<file path="src/rtl/main_fsm.sv">
// main_fsm -- multicycle ARM control FSM.
//
// Sequences each instruction through FETCH/DECODE and a class-specific tail
// (memory, data-processing, branch). It drives the datapath mux selects and
// ALUControl, plus the raw write enables (PCS, RegW, MemW, FlagW, LinkW).
// The condition unit gates these enables with CondEx. Outputs decode from the
// state register and the Op/Funct/Rd fields of the held instruction.
//
// Optional feature macro: MAIN_FSM_BL_EN
//   defined   : a BRANCH with Funct[4]=1 also asserts LinkW and RegW (R14 <- PC+4)
//   undefined : LinkW is tied 0 and BL behaves as B
//
// Ports
//   clk        in   rising-edge clock
//   reset      in   synchronous, active-high
//   Op[1:0]    in   instr[27:26]
//   Funct[5:0] in   instr[25:20]: [5]=I, [4:1]=cmd, [0]=S (L for memory ops)
//   Rd[3:0]    in   instr[15:12]; 15 marks a PC-destination write
//   IRWrite    out  load instruction register
//   NextPC     out  write PC with PC+4
//   PCS        out  PC write request (branch, or RegW with Rd==15)
//   RegW       out  register-file write request
//   MemW       out  data-memory write request
//   FlagW[1:0] out  [1]=N,Z write, [0]=C,V write
//   AdrSrc     out  memory address: 0=PC, 1=ALUOut
//   ALUSrcA    out  0=RD1, 1=PC
//   ALUSrcB    out  00=RD2, 01=ExtImm, 10=const 4
//   ResultSrc  out  00=ALUOut, 01=ReadData, 10=ALUResult
//   ALUControl out  00=ADD 01=SUB 10=AND 11=ORR
//   LinkW      out  write R14 <- PC+4 this cycle
//   Illegal    out  sticky: unsupported Op decoded
module main_fsm #(
  parameter int unsigned STATE_W = 4
) (
  input  logic       clk,
  input  logic       reset,
  input  logic [1:0] Op,
  input  logic [5:0] Funct,
  input  logic [3:0] Rd,
  output logic       IRWrite,
  output logic       NextPC,
  output logic       PCS,
  output logic       RegW,
  output logic       MemW,
  output logic [1:0] FlagW,
  output logic       AdrSrc,
  output logic       ALUSrcA,
  output logic [1:0] ALUSrcB,
  output logic [1:0] ResultSrc,
  output logic [1:0] ALUControl,
  output logic       LinkW,
  output logic       Illegal
);

  typedef enum logic [STATE_W-1:0] {
    S_FETCH, S_DECODE, S_MEMADR, S_MEMRD, S_MEMWB, S_MEMWR,
    S_EXECR, S_EXECI, S_ALUWB, S_BRANCH, S_UNKNOWN
  } state_t;

  state_t state_q, state_d;
  logic   illegal_q;

  logic [1:0] cmd_alu;
  logic [1:0] cmd_flagw;
  logic       pc_dest;

  always_ff @(posedge clk) begin
    if (reset) begin
      state_q   <= S_FETCH;
      illegal_q <= 1'b0;
    end else begin
      state_q <= state_d;
      if (state_q == S_DECODE && Op == 2'b11) illegal_q <= 1'b1;
    end
  end

  always_comb begin
    state_d = state_q;
    unique case (state_q)
      S_FETCH:  state_d = S_DECODE;
      S_DECODE: begin
        unique case (Op)
          2'b00:   state_d = Funct[5] ? S_EXECI : S_EXECR;
          2'b01:   state_d = S_MEMADR;
          2'b10:   state_d = S_BRANCH;
          default: state_d = S_UNKNOWN;
        endcase
      end
      S_MEMADR:  state_d = Funct[0] ? S_MEMRD : S_MEMWR;
      S_MEMRD:   state_d = S_MEMWB;
      S_MEMWB:   state_d = S_FETCH;
      S_MEMWR:   state_d = S_FETCH;
      S_EXECR:   state_d = S_ALUWB;
      S_EXECI:   state_d = S_ALUWB;
      S_ALUWB:   state_d = S_FETCH;
      S_BRANCH:  state_d = S_FETCH;
      S_UNKNOWN: state_d = S_UNKNOWN;
      default:   state_d = S_FETCH;
    endcase
  end

  // Unrecognised cmd falls back to ADD and never writes flags.
  always_comb begin
    cmd_alu   = 2'b00;
    cmd_flagw = 2'b00;
    unique case (Funct[4:1])
      4'b0100: begin cmd_alu = 2'b00; cmd_flagw = 2'b11; end
      4'b0010: begin cmd_alu = 2'b01; cmd_flagw = 2'b11; end
      4'b0000: begin cmd_alu = 2'b10; cmd_flagw = 2'b10; end
      4'b1100: begin cmd_alu = 2'b11; cmd_flagw = 2'b10; end
      default: begin cmd_alu = 2'b00; cmd_flagw = 2'b00; end
    endcase
    if (!Funct[0]) cmd_flagw = 2'b00;
  end

  assign pc_dest = (Rd == 4'd15);

  always_comb begin
    IRWrite    = 1'b0;
    NextPC     = 1'b0;
    PCS        = 1'b0;
    RegW       = 1'b0;
    MemW       = 1'b0;
    FlagW      = '0;
    AdrSrc     = 1'b0;
    ALUSrcA    = 1'b0;
    ALUSrcB    = '0;
    ResultSrc  = '0;
    ALUControl = '0;
    LinkW      = 1'b0;
    unique case (state_q)
      S_FETCH: begin
        IRWrite = 1'b1; NextPC = 1'b1;
        ALUSrcA = 1'b1; ALUSrcB = 2'b10; ResultSrc = 2'b10;
      end
      S_DECODE: begin
        ALUSrcA = 1'b1; ALUSrcB = 2'b10; ResultSrc = 2'b10;
      end
      S_MEMADR: ALUSrcB = 2'b01;
      S_MEMRD:  AdrSrc = 1'b1;
      S_MEMWB: begin
        ResultSrc = 2'b01; RegW = 1'b1; PCS = pc_dest;
      end
      S_MEMWR: begin
        AdrSrc = 1'b1; MemW = 1'b1;
      end
      S_EXECR: begin
        ALUSrcB = 2'b00; ALUControl = cmd_alu; FlagW = cmd_flagw;
      end
      S_EXECI: begin
        ALUSrcB = 2'b01; ALUControl = cmd_alu; FlagW = cmd_flagw;
      end
      S_ALUWB: begin
        ResultSrc = 2'b00; RegW = 1'b1; PCS = pc_dest;
      end
      S_BRANCH: begin
        ALUSrcB = 2'b01; ResultSrc = 2'b10; PCS = 1'b1;
`ifdef MAIN_FSM_BL_EN
        LinkW = Funct[4];
        RegW  = Funct[4];
`endif
      end
      default: ;
    endcase
    // Reset drops any pending write in the cycle it is held, whatever the state.
    if (reset) begin
      IRWrite = 1'b0;
      NextPC  = 1'b0;
      PCS     = 1'b0;
      RegW    = 1'b0;
      MemW    = 1'b0;
      FlagW   = '0;
      LinkW   = 1'b0;
    end
  end

  assign Illegal = illegal_q;

endmodule

</file>
<file path="config.mk">
export PLATFORM = ihp-sg13g2
export DESIGN_NAME = main_fsm
export DESIGN_NICKNAME = d
export VERILOG_FILES = /design/src/rtl/main_fsm.sv
export SDC_FILE = /design/constraint.sdc
export NUM_CORES = 1
export LEC_CHECK = 0
export BUFFER_PORTS_ARGS = -buffer_cell sg13g2_buf_2
export CAP_MARGIN = 20
export CORE_AREA = 25 25 88 91
export DETAILED_ROUTE_END_ITERATION = 6
export DIE_AREA = 0 0 113 116
export HOLD_SLACK_MARGIN = 0.03
export PLACE_DENSITY = 0.5
export SYNTH_ARGS = -nofsm -noshare
export SYNTH_HDL_FRONTEND = slang
export SYNTH_SLANG_ARGS = --single-unit
export TNS_END_PERCENT = 50
</file>
<file path="constraint.sdc">
create_clock -name clk -period 0.8 [get_ports clk]
set_input_delay 0.12 -clock clk [delete_from_list [all_inputs] [get_ports clk]]
set_output_delay 0.12 -clock clk [all_outputs]
set_load 0.02 [all_outputs]
</file>
== Word-level counts from Yosys, hierarchy flattened ==
Cells that the tools add are included.
Widths: inputs -> output; s select.
Storage, ports and cells
  register bits after elaboration: 5
  input bits: 14
  output and inout bits: 17
  logic and storage cells: 53
Cells by class
  equal/unequal tests: 17
  mux-type cells: 22
  reduce and logical (&&, ||, !) cells: 12
Operator list (number)
  $pmux 4 s6: 1
  $eq 4x3->1 const B: 5
  $eq 4x4->1 const B: 5
  $eq 4x2->1 const B: 3
  $pmux 2 s2: 3
  $pmux 4 s3: 1
  $reduce_or 2->1: 6
  $mux 1: 10
  $logic_not 4->1: 2
  $mux 2: 4
  $pmux 2 s3: 1
  $reduce_or 3->1: 2
  $eq 2x2->1 const B: 2
  $eq 4x1->1 const B: 1
  $mux 3: 1
  $eq 2x1->1 const B: 1
  $logic_not 2->1: 1
  $pmux 1 s2: 1
  $logic_and 1x1->1: 1

== Logic depth before layout (Yosys ltp) ==
Gate-level depths: netlist (run 1).
  depth after elaboration: 6
  gate-level depth with buffers: 4
  mapped depth without buffers: 3

== Least setup slack after synthesis (run 1) ==
Ideal clock, no wire load.
  path type: register -> output
  from: register state_q[2]
  to: output port NextPC
  data arrival time: 0.958 ns
  required time: 0.680 ns
  setup slack: -0.278 ns
  stages on the path, launching flop included: 5
  path buffers: 1
  path through: dfrbpq_1 nor2_1 inv_1 nor4_1 buf_1
Between the ends
  longest elaborated chain between the ends: 3
Ends and longest elaborated chain
  from (decl): RTL line 60  | state_t state_q, state_d;
  from (signal assigned): RTL line 72  | state_q <= state_d;
  $logic_not 4->1
  $mux 1 (2 in a row)
  to (decl): RTL line 41  | output logic NextPC,
Every way passes these cells.

== Worst setup path after layout (run 1) ==
  from: register state_q[2]
  to: output port NextPC
Between the ends
  longest elaborated chain between the ends: 3
Ends and longest elaborated chain
  $logic_not 4->1: RTL line 131  | unique case (state_q)
  $mux 1: RTL line 131
  $mux 1: RTL line 166  | if (reset) begin
Every way passes these cells.

==> results of run 1 <==
[how the worst max path moves through the flow]
| stage | end | cells after the start | start |
|---|---|---|---|
| 2_1_floorplan | NextPC | 3 | state_q[1] |
| 3_3_place_gp | ALUControl[1] | 5 | state_q[2] |
| 3_5_place_dp | ALUControl[1] | 5 | state_q[2] |
| 4_1_cts | ALUControl[1] | 5 | state_q[2] |
| 5_1_grt | FlagW[1] | 5 | state_q[2] |
| 6_report | NextPC | 6 | state_q[2] |
[cell usage in the layout, fill, tap and decap left out, types with 2 or more instances in the layout]
| master | synthesis | routed |
|---|---|---|
| inv_1 | 6 | 6 |
| nor2b_1 | 5 | 4 |
| a22oi_1 | 4 | 4 |
| buf_8 | 1 | 4 |
| xnor2_1 | 3 | 3 |
| buf_1 | 3 | 17 |
| nand3_1 | 3 | 3 |
| dfrbpq_2 | 0 | 4 |
| nor4_2 | 0 | 4 |
| nor2_1 | 9 | 6 |
| a21oi_1 | 6 | 5 |
| nand4_1 | 3 | 3 |
| nor2b_2 | 2 | 3 |
| or2_1 | 2 | 2 |
| tiehi | 1 | 5 |
| nand2b_1 | 2 | 2 |
| nor3_2 | 1 | 5 |
| buf_2 | 1 | 36 |
| nor2_2 | 0 | 3 |
[registers in the layout, summed over array words and instances, names as in the netlist]
register,flops
state_q,4
Illegal,1
[metrics by stage]
| step | instances | util, % | power [W] | hold WS (ps) |
|---|---|---|---|---|
| 3_5_place_dp | 119 | 33.1 | 0.000691 | 290 |
| 6_report | 128 | 37.4 | 0.000879 | 175 |
| 2_1_floorplan | 76 | - | 0.000570 | 226 |
| 4_1_cts | 125 | 36.0 | 0.000872 | 180 |
| 5_1_grt | 128 | 37.4 | 0.000933 | 190 |
| 3_3_place_gp | 119 | 33.1 | 0.000689 | 282 |
[kinds of logic (layout without fill, tap and decap cells)]
| family | after synthesis | in the layout | synth area share, % |
|---|---|---|---|
| compound gates | 10 | 10 | 11.0 |
| other cells | 2 | 6 | 1.64 |
| flops | 5 | 5 | 27.6 |
| buf+inv | 12 | 64 | 11.5 |
| simple gates | 39 | 39 | 41.7 |
| xor+xnor | 4 | 4 | 6.55 |
[where the power goes]
part | switching [W] | internal [W]
Combinational | 0.000182 | 0.000167
Clock | 0.0000710 | 0.0000774
Sequential | 0.0000128 | 0.000369
[worst register-to-register path, delay by kind of cell (launching register included)]
kind | cells | stage delay (ps)
and+or+nand+nor | 1 | 70
AOI/OAI and AO/OA | 2 | 140
buffers and inverters | 5 | 370
DFF | 1 | 190
[layout make-up]
type | instances | area [µm²] | area share, %
sequential | 5 | 252 | 16.8
inverter | 6 | 34.5 | 2.30
clock buffer | 3 | 27.2 | 1.82
multi-input combinational | 53 | 619 | 41.3
timing repair buffer | 54 | 517 | 34.5
tie | 6 | 43.5 | 2.91
clock inverter | 1 | 5.44 | 0.363
[repair_timing]
| action | CTS | global route |
|---|---|---|
| setup buffers | 2 | 4 |
| setup endpoints to repair | 17 | 20 |
| resized for setup | 13 | 7 |
| pin swaps | 7 | 4 |
[layer usage]
metal	global-route usage [%]	wire, µm	vias to the layer above
Metal1	-	-	351
Metal2	6.89	1380	285
Metal3	5.40	1430	0
Metal4	0	0	0
Metal5	0	0	-
==> results by group, run 1 <==
Setup path
  – CP Launch Type: register
  – R2R setup slack: -100 ps
  – Critical R2R Capture: state_q[3]
  – CP arrival: 900 ps
  – Reg2Reg Launch Point: state_q[2]
  – Worst setup EP type: output port
  – CP top delay family: buffers and inverters
  – Buf+Inv Stages, Crit Path: 4
  – Setup CP Type: register to output port
  – Max FO, Critical Path: 6
  – Slowest stage delay, CP: 190 ps
  – Critical path's slowest cell: dfrbpq_2
  – Critical path required time: 680 ps
  – CP Cell Sequence: buf_1 > buf_8 > nor2_2 > inv_2 > nor4_2 > buf_2
  – R2R depth: 8

Clock tree
  – Clk buf depth: 2
  – CTS buffer count: 3
  – # H-tree levels: 1
  – Clk slew on worst S/H paths: 50 ps
  – Clk sinks: 5
  – Worst skew pair latency: 150 ps
  – Root buffer cell: buf_2
  – CTS tree: done
  – Post-CTS Hold Buffers: 0

Die
  – Die ar.: 13100 µm²
  – # rows: 17
  – Die Y: 116 µm
  – # Taps: 0
  – Die width: 113 µm
  – Initial Util: 22.1%
  – Core box area: 4010 µm²
  – Io pins: 31

Flow run
  – Max-capacitance violation count: 0

Synthesis
  – Seq/Total Area, Yosys: 27.6%
  – Yosys top cell area share: 27.6%
  – FF+latch count, synth: 5
  – Post-Syn Area: 887 µm²
  – Synth Area per Inst: 12.3 µm²
  – Synth unique cells: 25
  – Yosys top cell by area: dfrbpq_1
  – Count leader, synth: nor2_1
  – Synth top area cells: dfrbpq_1, nor2_1, a21oi_1
  – Syn. warnings: 1
  – Commonest cells in the netlist: nor2_1, a21oi_1, inv_1
  – Mapped Cells: 72
  – Synth Flop Type: dfrbpq_1

Timing
  – Worst Skew: 9.12 ps
  – Setup TNS: -2820 ps
  – RSZ-0062 raised after global routing: yes
  – Pins over their fanout limit: 0
  – Period minus WS final: 1020 ps
  – Final setup vio count: 20
  – Fin worst setup slack: -222 ps
  – Endpoints failing hold: 0
  – Slew HR: 94.2%
  – Slew @ Worst Pin: 146 ps
  – Max frequency: 978 MHz
  – Slew Limit Fails: 0
  – Tcrit/Tclk final: 128%

Min path
  – Hold path endpoint: Illegal
  – Hold Crit Class: input pin to register
  – Hold Crit Depth: 3
  – Hold Crit Start: Op[0]

Place
  – Post-DP HPWL: 2370 µm
  – Dpl cell area: 1330 µm²
  – DP Worst Slack: -39.7 ps
  – Buffers added on ports: 29
  – Routability-driven placement congestion ratio: 0.559

Power
  – Leak: 164 nW
  – Max VDD drop: 5.89 mV
  – Power Dens Cells: 586 nW/µm²

Drt
  – Total routed wirelength: 2820 µm
  – Wirelength per Cell: 22.0 µm
  – Post-route DRC: 0
  – Iteration-0 DRC Markers: 22
  – Vias after detailed routing: 636
  – Post-route ant nets: 0
  – Via-to-Cell Ratio: 4.97
  – Drt pass-1 iters: 4

Global route
  – Vias in the first global route: 725
  – All-Layer GR Usage: 3.05%
  – First-pass GRT wire length: 4370 µm
  – Grt ovf: 0
  – Largest net degree at the start of global routing: 9
  – Initial antenna violation count: 0

Layout
  – Fill count: 280
  – Fin area: 1500 µm²
  – Layout net count: 143
  – N_diodes: 0
  – Layout area overhead: 68.9%
  – Share of cells above drive strength 1: 48.4%

Run status
  – Failing checks: negative setup slack
  – Status: complete, but fails checks
(Power assumes the default switching activity.)
==> run 2, diff against run 1 <==
- ABC_AREA: default -> 1
- PLACE_DENSITY: 0.5 -> 0.52
==> results by group, run 2 <==
Run status
  – Status: complete, but fails checks
  – Failing checks: negative setup slack

Timing
  – Worst Skew: 3.46 ps
  – Final setup vio count: 20
  – Slew @ Worst Pin: 152 ps
  – Slew HR: 93.9%
  – RSZ-0062 raised after global routing: yes
  – Fin worst setup slack: -172 ps
  – Pins over their fanout limit: 0
  – Slew Limit Fails: 0
  – Max frequency: 1030 MHz
  – Period minus WS final: 972 ps
  – Endpoints failing hold: 0
  – Setup TNS: -2260 ps
  – Tcrit/Tclk final: 121%

Power
  – Combinational Power Share: 46.9%
  – Max VDD drop: 5.69 mV
  – Clk network pwr share: 13.3%
  – Power Dens Cells: 728 nW/µm²
  – Switching Share: 35.9%
  – Leak: 163 nW
  – Overall Power: 0.00106 W
  – Cell internal pwr: 0.000678 W
  – NetSw: 0.000380 W
  – Flop pwr share: 39.8%

Synthesis
  – Synth Area per Inst: 10.7 µm²
  – Count leader, synth: nand2_1
  – Yosys top cell area share: 26.1%
  – Yosys top cell by area: dfrbpq_1
  – Commonest cells in the netlist: nand2_1, nor2_1, nand3_1
  – FF+latch count, synth: 5
  – Synth top area cells: dfrbpq_1, nand2_1, nand3_1
  – Synth Flop Type: dfrbpq_1
  – Synth unique cells: 22
  – Seq/Total Area, Yosys: 26.1%
  – Syn. warnings: 1
  – Mapped Cells: 88
  – Post-Syn Area: 940 µm²

Min path
  – Hold Crit Class: input pin to register

Setup path
  – Worst setup EP type: output port
  – CP arrival: 850 ps
  – CP Launch Type: register
  – Setup CP Type: register to output port
  – Max FO, Critical Path: 4
  – Critical path required time: 680 ps

Layout
  – Layout net count: 158
  – Share of cells above drive strength 1: 40.6%
  – FF/Latch Area: 252 µm²
  – Commonest non-fill, non-tap cell in the layout: buf_2
  – Layout area overhead: 54.6%
  – Most flop-heavy register: state_q
  – N_diodes: 0
  – Max reg flops: 4
  – Footprint of the multi-input gates: 619 µm²
  – Highest-count cells in the layout ignoring fill and taps: buf_2, buf_1, nand2_1
  – Fill count: 287

Global route
  – All-Layer GR Usage: 3.24%
  – First-pass GRT wire length: 4590 µm
  – Largest net degree at the start of global routing: 6
  – Initial antenna violation count: 0
  – Vias in the first global route: 742
  – Grt ovf: 0

Die
  – Die width: 113 µm
  – # Taps: 0
  – Die Y: 116 µm
  – Initial Util: 23.4%
  – Die ar.: 13100 µm²
  – # rows: 17
  – Io pins: 31
  – Core box area: 4010 µm²

Drt
  – Via-to-Cell Ratio: 5.01
  – Post-route ant nets: 0
  – Iteration-0 DRC Markers: 29
  – Drt pass-1 iters: 4
  – Total routed wirelength: 2980 µm
  – Wirelength per Cell: 20.8 µm
  – Post-route DRC: 0
  – Vias after detailed routing: 716

Clock tree
  – Root buffer cell: buf_2
  – Clk buf depth: 2
  – Clk sinks: 5
  – Clk slew on worst S/H paths: 40 ps
  – CTS buffer count: 3
  – CTS tree: done
  – Post-CTS Hold Buffers: 0
  – Worst skew pair latency: 140 ps
  – # H-tree levels: 1

Place
  – Buffers added on ports: 29
  – Routability-driven placement congestion ratio: 0.585
  – Post-DP HPWL: 2540 µm

Flow run
  – Max-capacitance violation count: 0
run 2: changes by cell type in the layout (fill, tap and decap cells not counted), moves of 4 or more:
cell	change
nand3_1	+10
nand2_1	+14
nand2_2	+4
nor4_2	-4
nor2_1	+7
run 2: through the flow:
step / hold slack, ps / util [%] / instance area, µm² / instances / setup WS (ps)
floorplan: 173 / - / 982 / 92 / -31.0
global placement: 285 / 32.9 / 1320 / 133 / -23.9
detailed placement: 288 / 32.9 / 1320 / 133 / -58.1
CTS: 197 / 34.8 / 1400 / 141 / -205
global route: 203 / 36.2 / 1450 / 143 / -256
finish: 193 / 36.2 / 1450 / 143 / -172
run 2: worst max-delay path, stage by stage (launching register included):
cell and delay (ps):
dfrbpq_2 210, inv_4 40, buf_1 60, nor2_1 110
nand3_1 120, nand2_1 60, buf_2 100
run 2: power by group through the flow:
stage                     clock, W  combinational (W)  sequential [W]
after floorplan                  0           0.000276        0.000412
after global placement           0           0.000453        0.000413
after detailed placement         0           0.000455        0.000413
after CTS                 0.000141           0.000478        0.000414
after global routing      0.000156           0.000554        0.000424
final                     0.000141           0.000497        0.000421
run 2: kinds of logic after synthesis:
| family | Yosys count | synth area share [%] |
|---|---|---|
| simple gates | 62 | 56.2 |
| buf+inv | 13 | 10.2 |
| compound gates | 6 | 5.98 |
| flops | 5 | 26.1 |
| other cells | 2 | 1.54 |
run 2: area by class of cell:
type	instances	area share, %
multi-input combinational	68	42.6
tie	6	3.00
timing repair buffer	51	30.7
inverter	9	4.12
clock buffer	3	1.87
clock inverter	1	0.375
sequential	5	17.4
run 2: worst paths after layout:
check	startpoint	end	slack [ps]	cells past startpoint
worst max-delay path	state_q[3]	PCS	-170	6
worst min-delay path	Op[0]	Illegal	190	3
worst max register to register	state_q[3]	state_q[3]	-80	7
worst min register to register	Illegal	Illegal	300	2
run 2: layer usage:
| metal | routed length (µm) | track usage [%] | vias to the layer above | share of wire, % |
|---|---|---|---|---|
| Metal5 | 0 | 0 | - | 0 |
| Metal4 | 21 | 0 | 0 | 0.71 |
| Metal3 | 1430 | 5.01 | 6 | 48 |
| Metal2 | 1530 | 8.26 | 322 | 51 |
| Metal1 | - | - | 388 | - |
run 2: repair_timing:
item,CTS,global route
setup endpoints to repair,19,20
gates resized for setup,7,10
pin swaps,7,4
setup buffers,4,2
==> run 3, diff against run 2 <==
- PLACE_DENSITY: 0.52 -> default
==> results by group, run 3 (synthesized netlist as in run 2, its figures left out) <==
Min path
  – Hold path endpoint: Illegal
  – Hold Crit Start: Op[0]
  – Hold Crit Depth: 3
  – Hold Crit Class: input pin to register

Global route
  – Initial antenna violation count: 0
  – Largest net degree at the start of global routing: 6
  – Metal3 GRT Util: 4.87%
  – Vias in the first global route: 729
  – Busiest grt layer: Metal2
  – Grt Metal2 use: 8.61%
  – All-Layer GR Usage: 3.28%
  – Grt ovf: 0
  – First-pass GRT wire length: 4670 µm
  – Metal4 usage: 0%

Run status
  – Status: complete, but fails checks
  – Failing checks: negative setup slack

Die
  – # rows: 17
  – Die ar.: 13100 µm²
  – Initial Util: 23.4%
  – Io pins: 31
  – # Taps: 0
  – Core box area: 4010 µm²
  – Die Y: 116 µm
  – Die width: 113 µm

Layout
  – Layout net count: 158
  – Most flop-heavy register: state_q
  – Fin area: 1520 µm²
  – Share of cells above drive strength 1: 44.8%
  – Layout area overhead: 61.8%
  – Commonest non-fill, non-tap cell in the layout: buf_2
  – Highest-count cells in the layout ignoring fill and taps: buf_2, nand3_1, buf_1
  – Max reg flops: 4
  – N_diodes: 0

Drt
  – Via-to-Cell Ratio: 4.90
  – Vias after detailed routing: 701
  – Iteration-0 DRC Markers: 76
  – Drt pass-1 iters: 4
  – Post-route DRC: 0
  – Total routed wirelength: 3080 µm
  – Post-route ant nets: 0
  – Wirelength per Cell: 21.5 µm

Setup path
  – Reg2Reg Launch Point: state_q[1]
  – R2R setup slack: -70 ps
  – Worst setup EP type: output port
  – Critical R2R Capture: state_q[2]
  – Max FO, Critical Path: 4
  – CP arrival: 830 ps
  – CP Launch Type: register
  – R2R depth: 8
  – Critical path required time: 680 ps
  – Setup CP Type: register to output port

Power
  – Power Dens Cells: 730 nW/µm²
  – Max VDD drop: 13.8 mV
  – Overall Power: 0.00111 W
  – Leak: 164 nW

Clock tree
  – CTS tree: done
  – Post-CTS Hold Buffers: 0
  – Clk sinks: 5
  – CTS buffer count: 3
  – Clk slew on worst S/H paths: 40 ps
  – # H-tree levels: 1
  – Root buffer cell: buf_2
  – Clk buf depth: 2
  – Worst skew pair latency: 140 ps

Timing
  – Period minus WS final: 949 ps
  – Max frequency: 1050 MHz
  – Fin worst setup slack: -149 ps
  – Tcrit/Tclk final: 119%
  – Final setup vio count: 20
  – RSZ-0062 raised after global routing: yes
  – Slew @ Worst Pin: 121 ps
  – Endpoints failing hold: 0
  – Pins over their fanout limit: 0
  – Slew Limit Fails: 0
  – Worst Skew: 2.44 ps
  – Slew HR: 95.2%
  – Setup TNS: -1740 ps

Place
  – Dpl cell area: 1280 µm²
  – Post-DP HPWL: 2460 µm
  – Buffers added on ports: 29
  – Routability-driven placement congestion ratio: 0.525

Flow run
  – Max-capacitance violation count: 0
## run 3: per-stage QoR
step           util, %  hold WS [ps]  setup WS [ps]  instances
2_1_floorplan        -           173          -31.0         92
3_3_place_gp      32.0           292          -39.6        128
3_5_place_dp      32.0           299          -39.8        128
4_1_cts           35.5           188           -170        139
5_1_grt           37.9           212           -216        143
6_report          37.9           189           -149        143
## run 3: power breakdown
part           switching, W  internal, W  total (W)
logic              0.000309     0.000243   0.000552
registers         0.0000230     0.000392   0.000415
clock network     0.0000654    0.0000773   0.000143
total              0.000397     0.000712    0.00111
## run 3: repair_timing
| action | CTS | global route |
|---|---|---|
| setup endpoints to repair | 19 | 20 |
| gates resized for setup | 13 | 14 |
| pin swaps | 6 | 9 |
| setup buffers | 7 | 4 |
## run 3: metal layers
layer / wire, µm / part of all wire, %
Metal5: 0 / 0
Metal4: 36 / 1.2
Metal3: 1330 / 43
Metal2: 1720 / 56
## run 3: worst max path at each step
stage                          start        to  slack, ps  cells past startpoint
after detailed placement  state_q[3]      MemW        -40                      6
final                     state_q[3]  FlagW[1]       -150                      5
after CTS                 state_q[1]  FlagW[1]       -170                      4
after floorplan           state_q[0]       PCS        -30                      5
after global placement    state_q[3]      MemW        -40                      6
after global routing      state_q[3]       PCS       -220                      6
## run 3: critical path, cell delays in order, from the launching register on
cell and delay (ps):
dfrbpq_2 200, inv_4 40, nand3_1 120, nor3_2 110
nor2b_2 130, buf_2 100
## run 3: layout make-up
type	instances	area, µm²
Timing Repair Buffer	51	497
Fill cell	272	2490
Inverter	9	59.9
Sequential cell	5	250
Tie cell	6	43.5
Clock inverter	1	5.44
Clock buffer	3	27.2
Multi-Input combinational cell	68	637
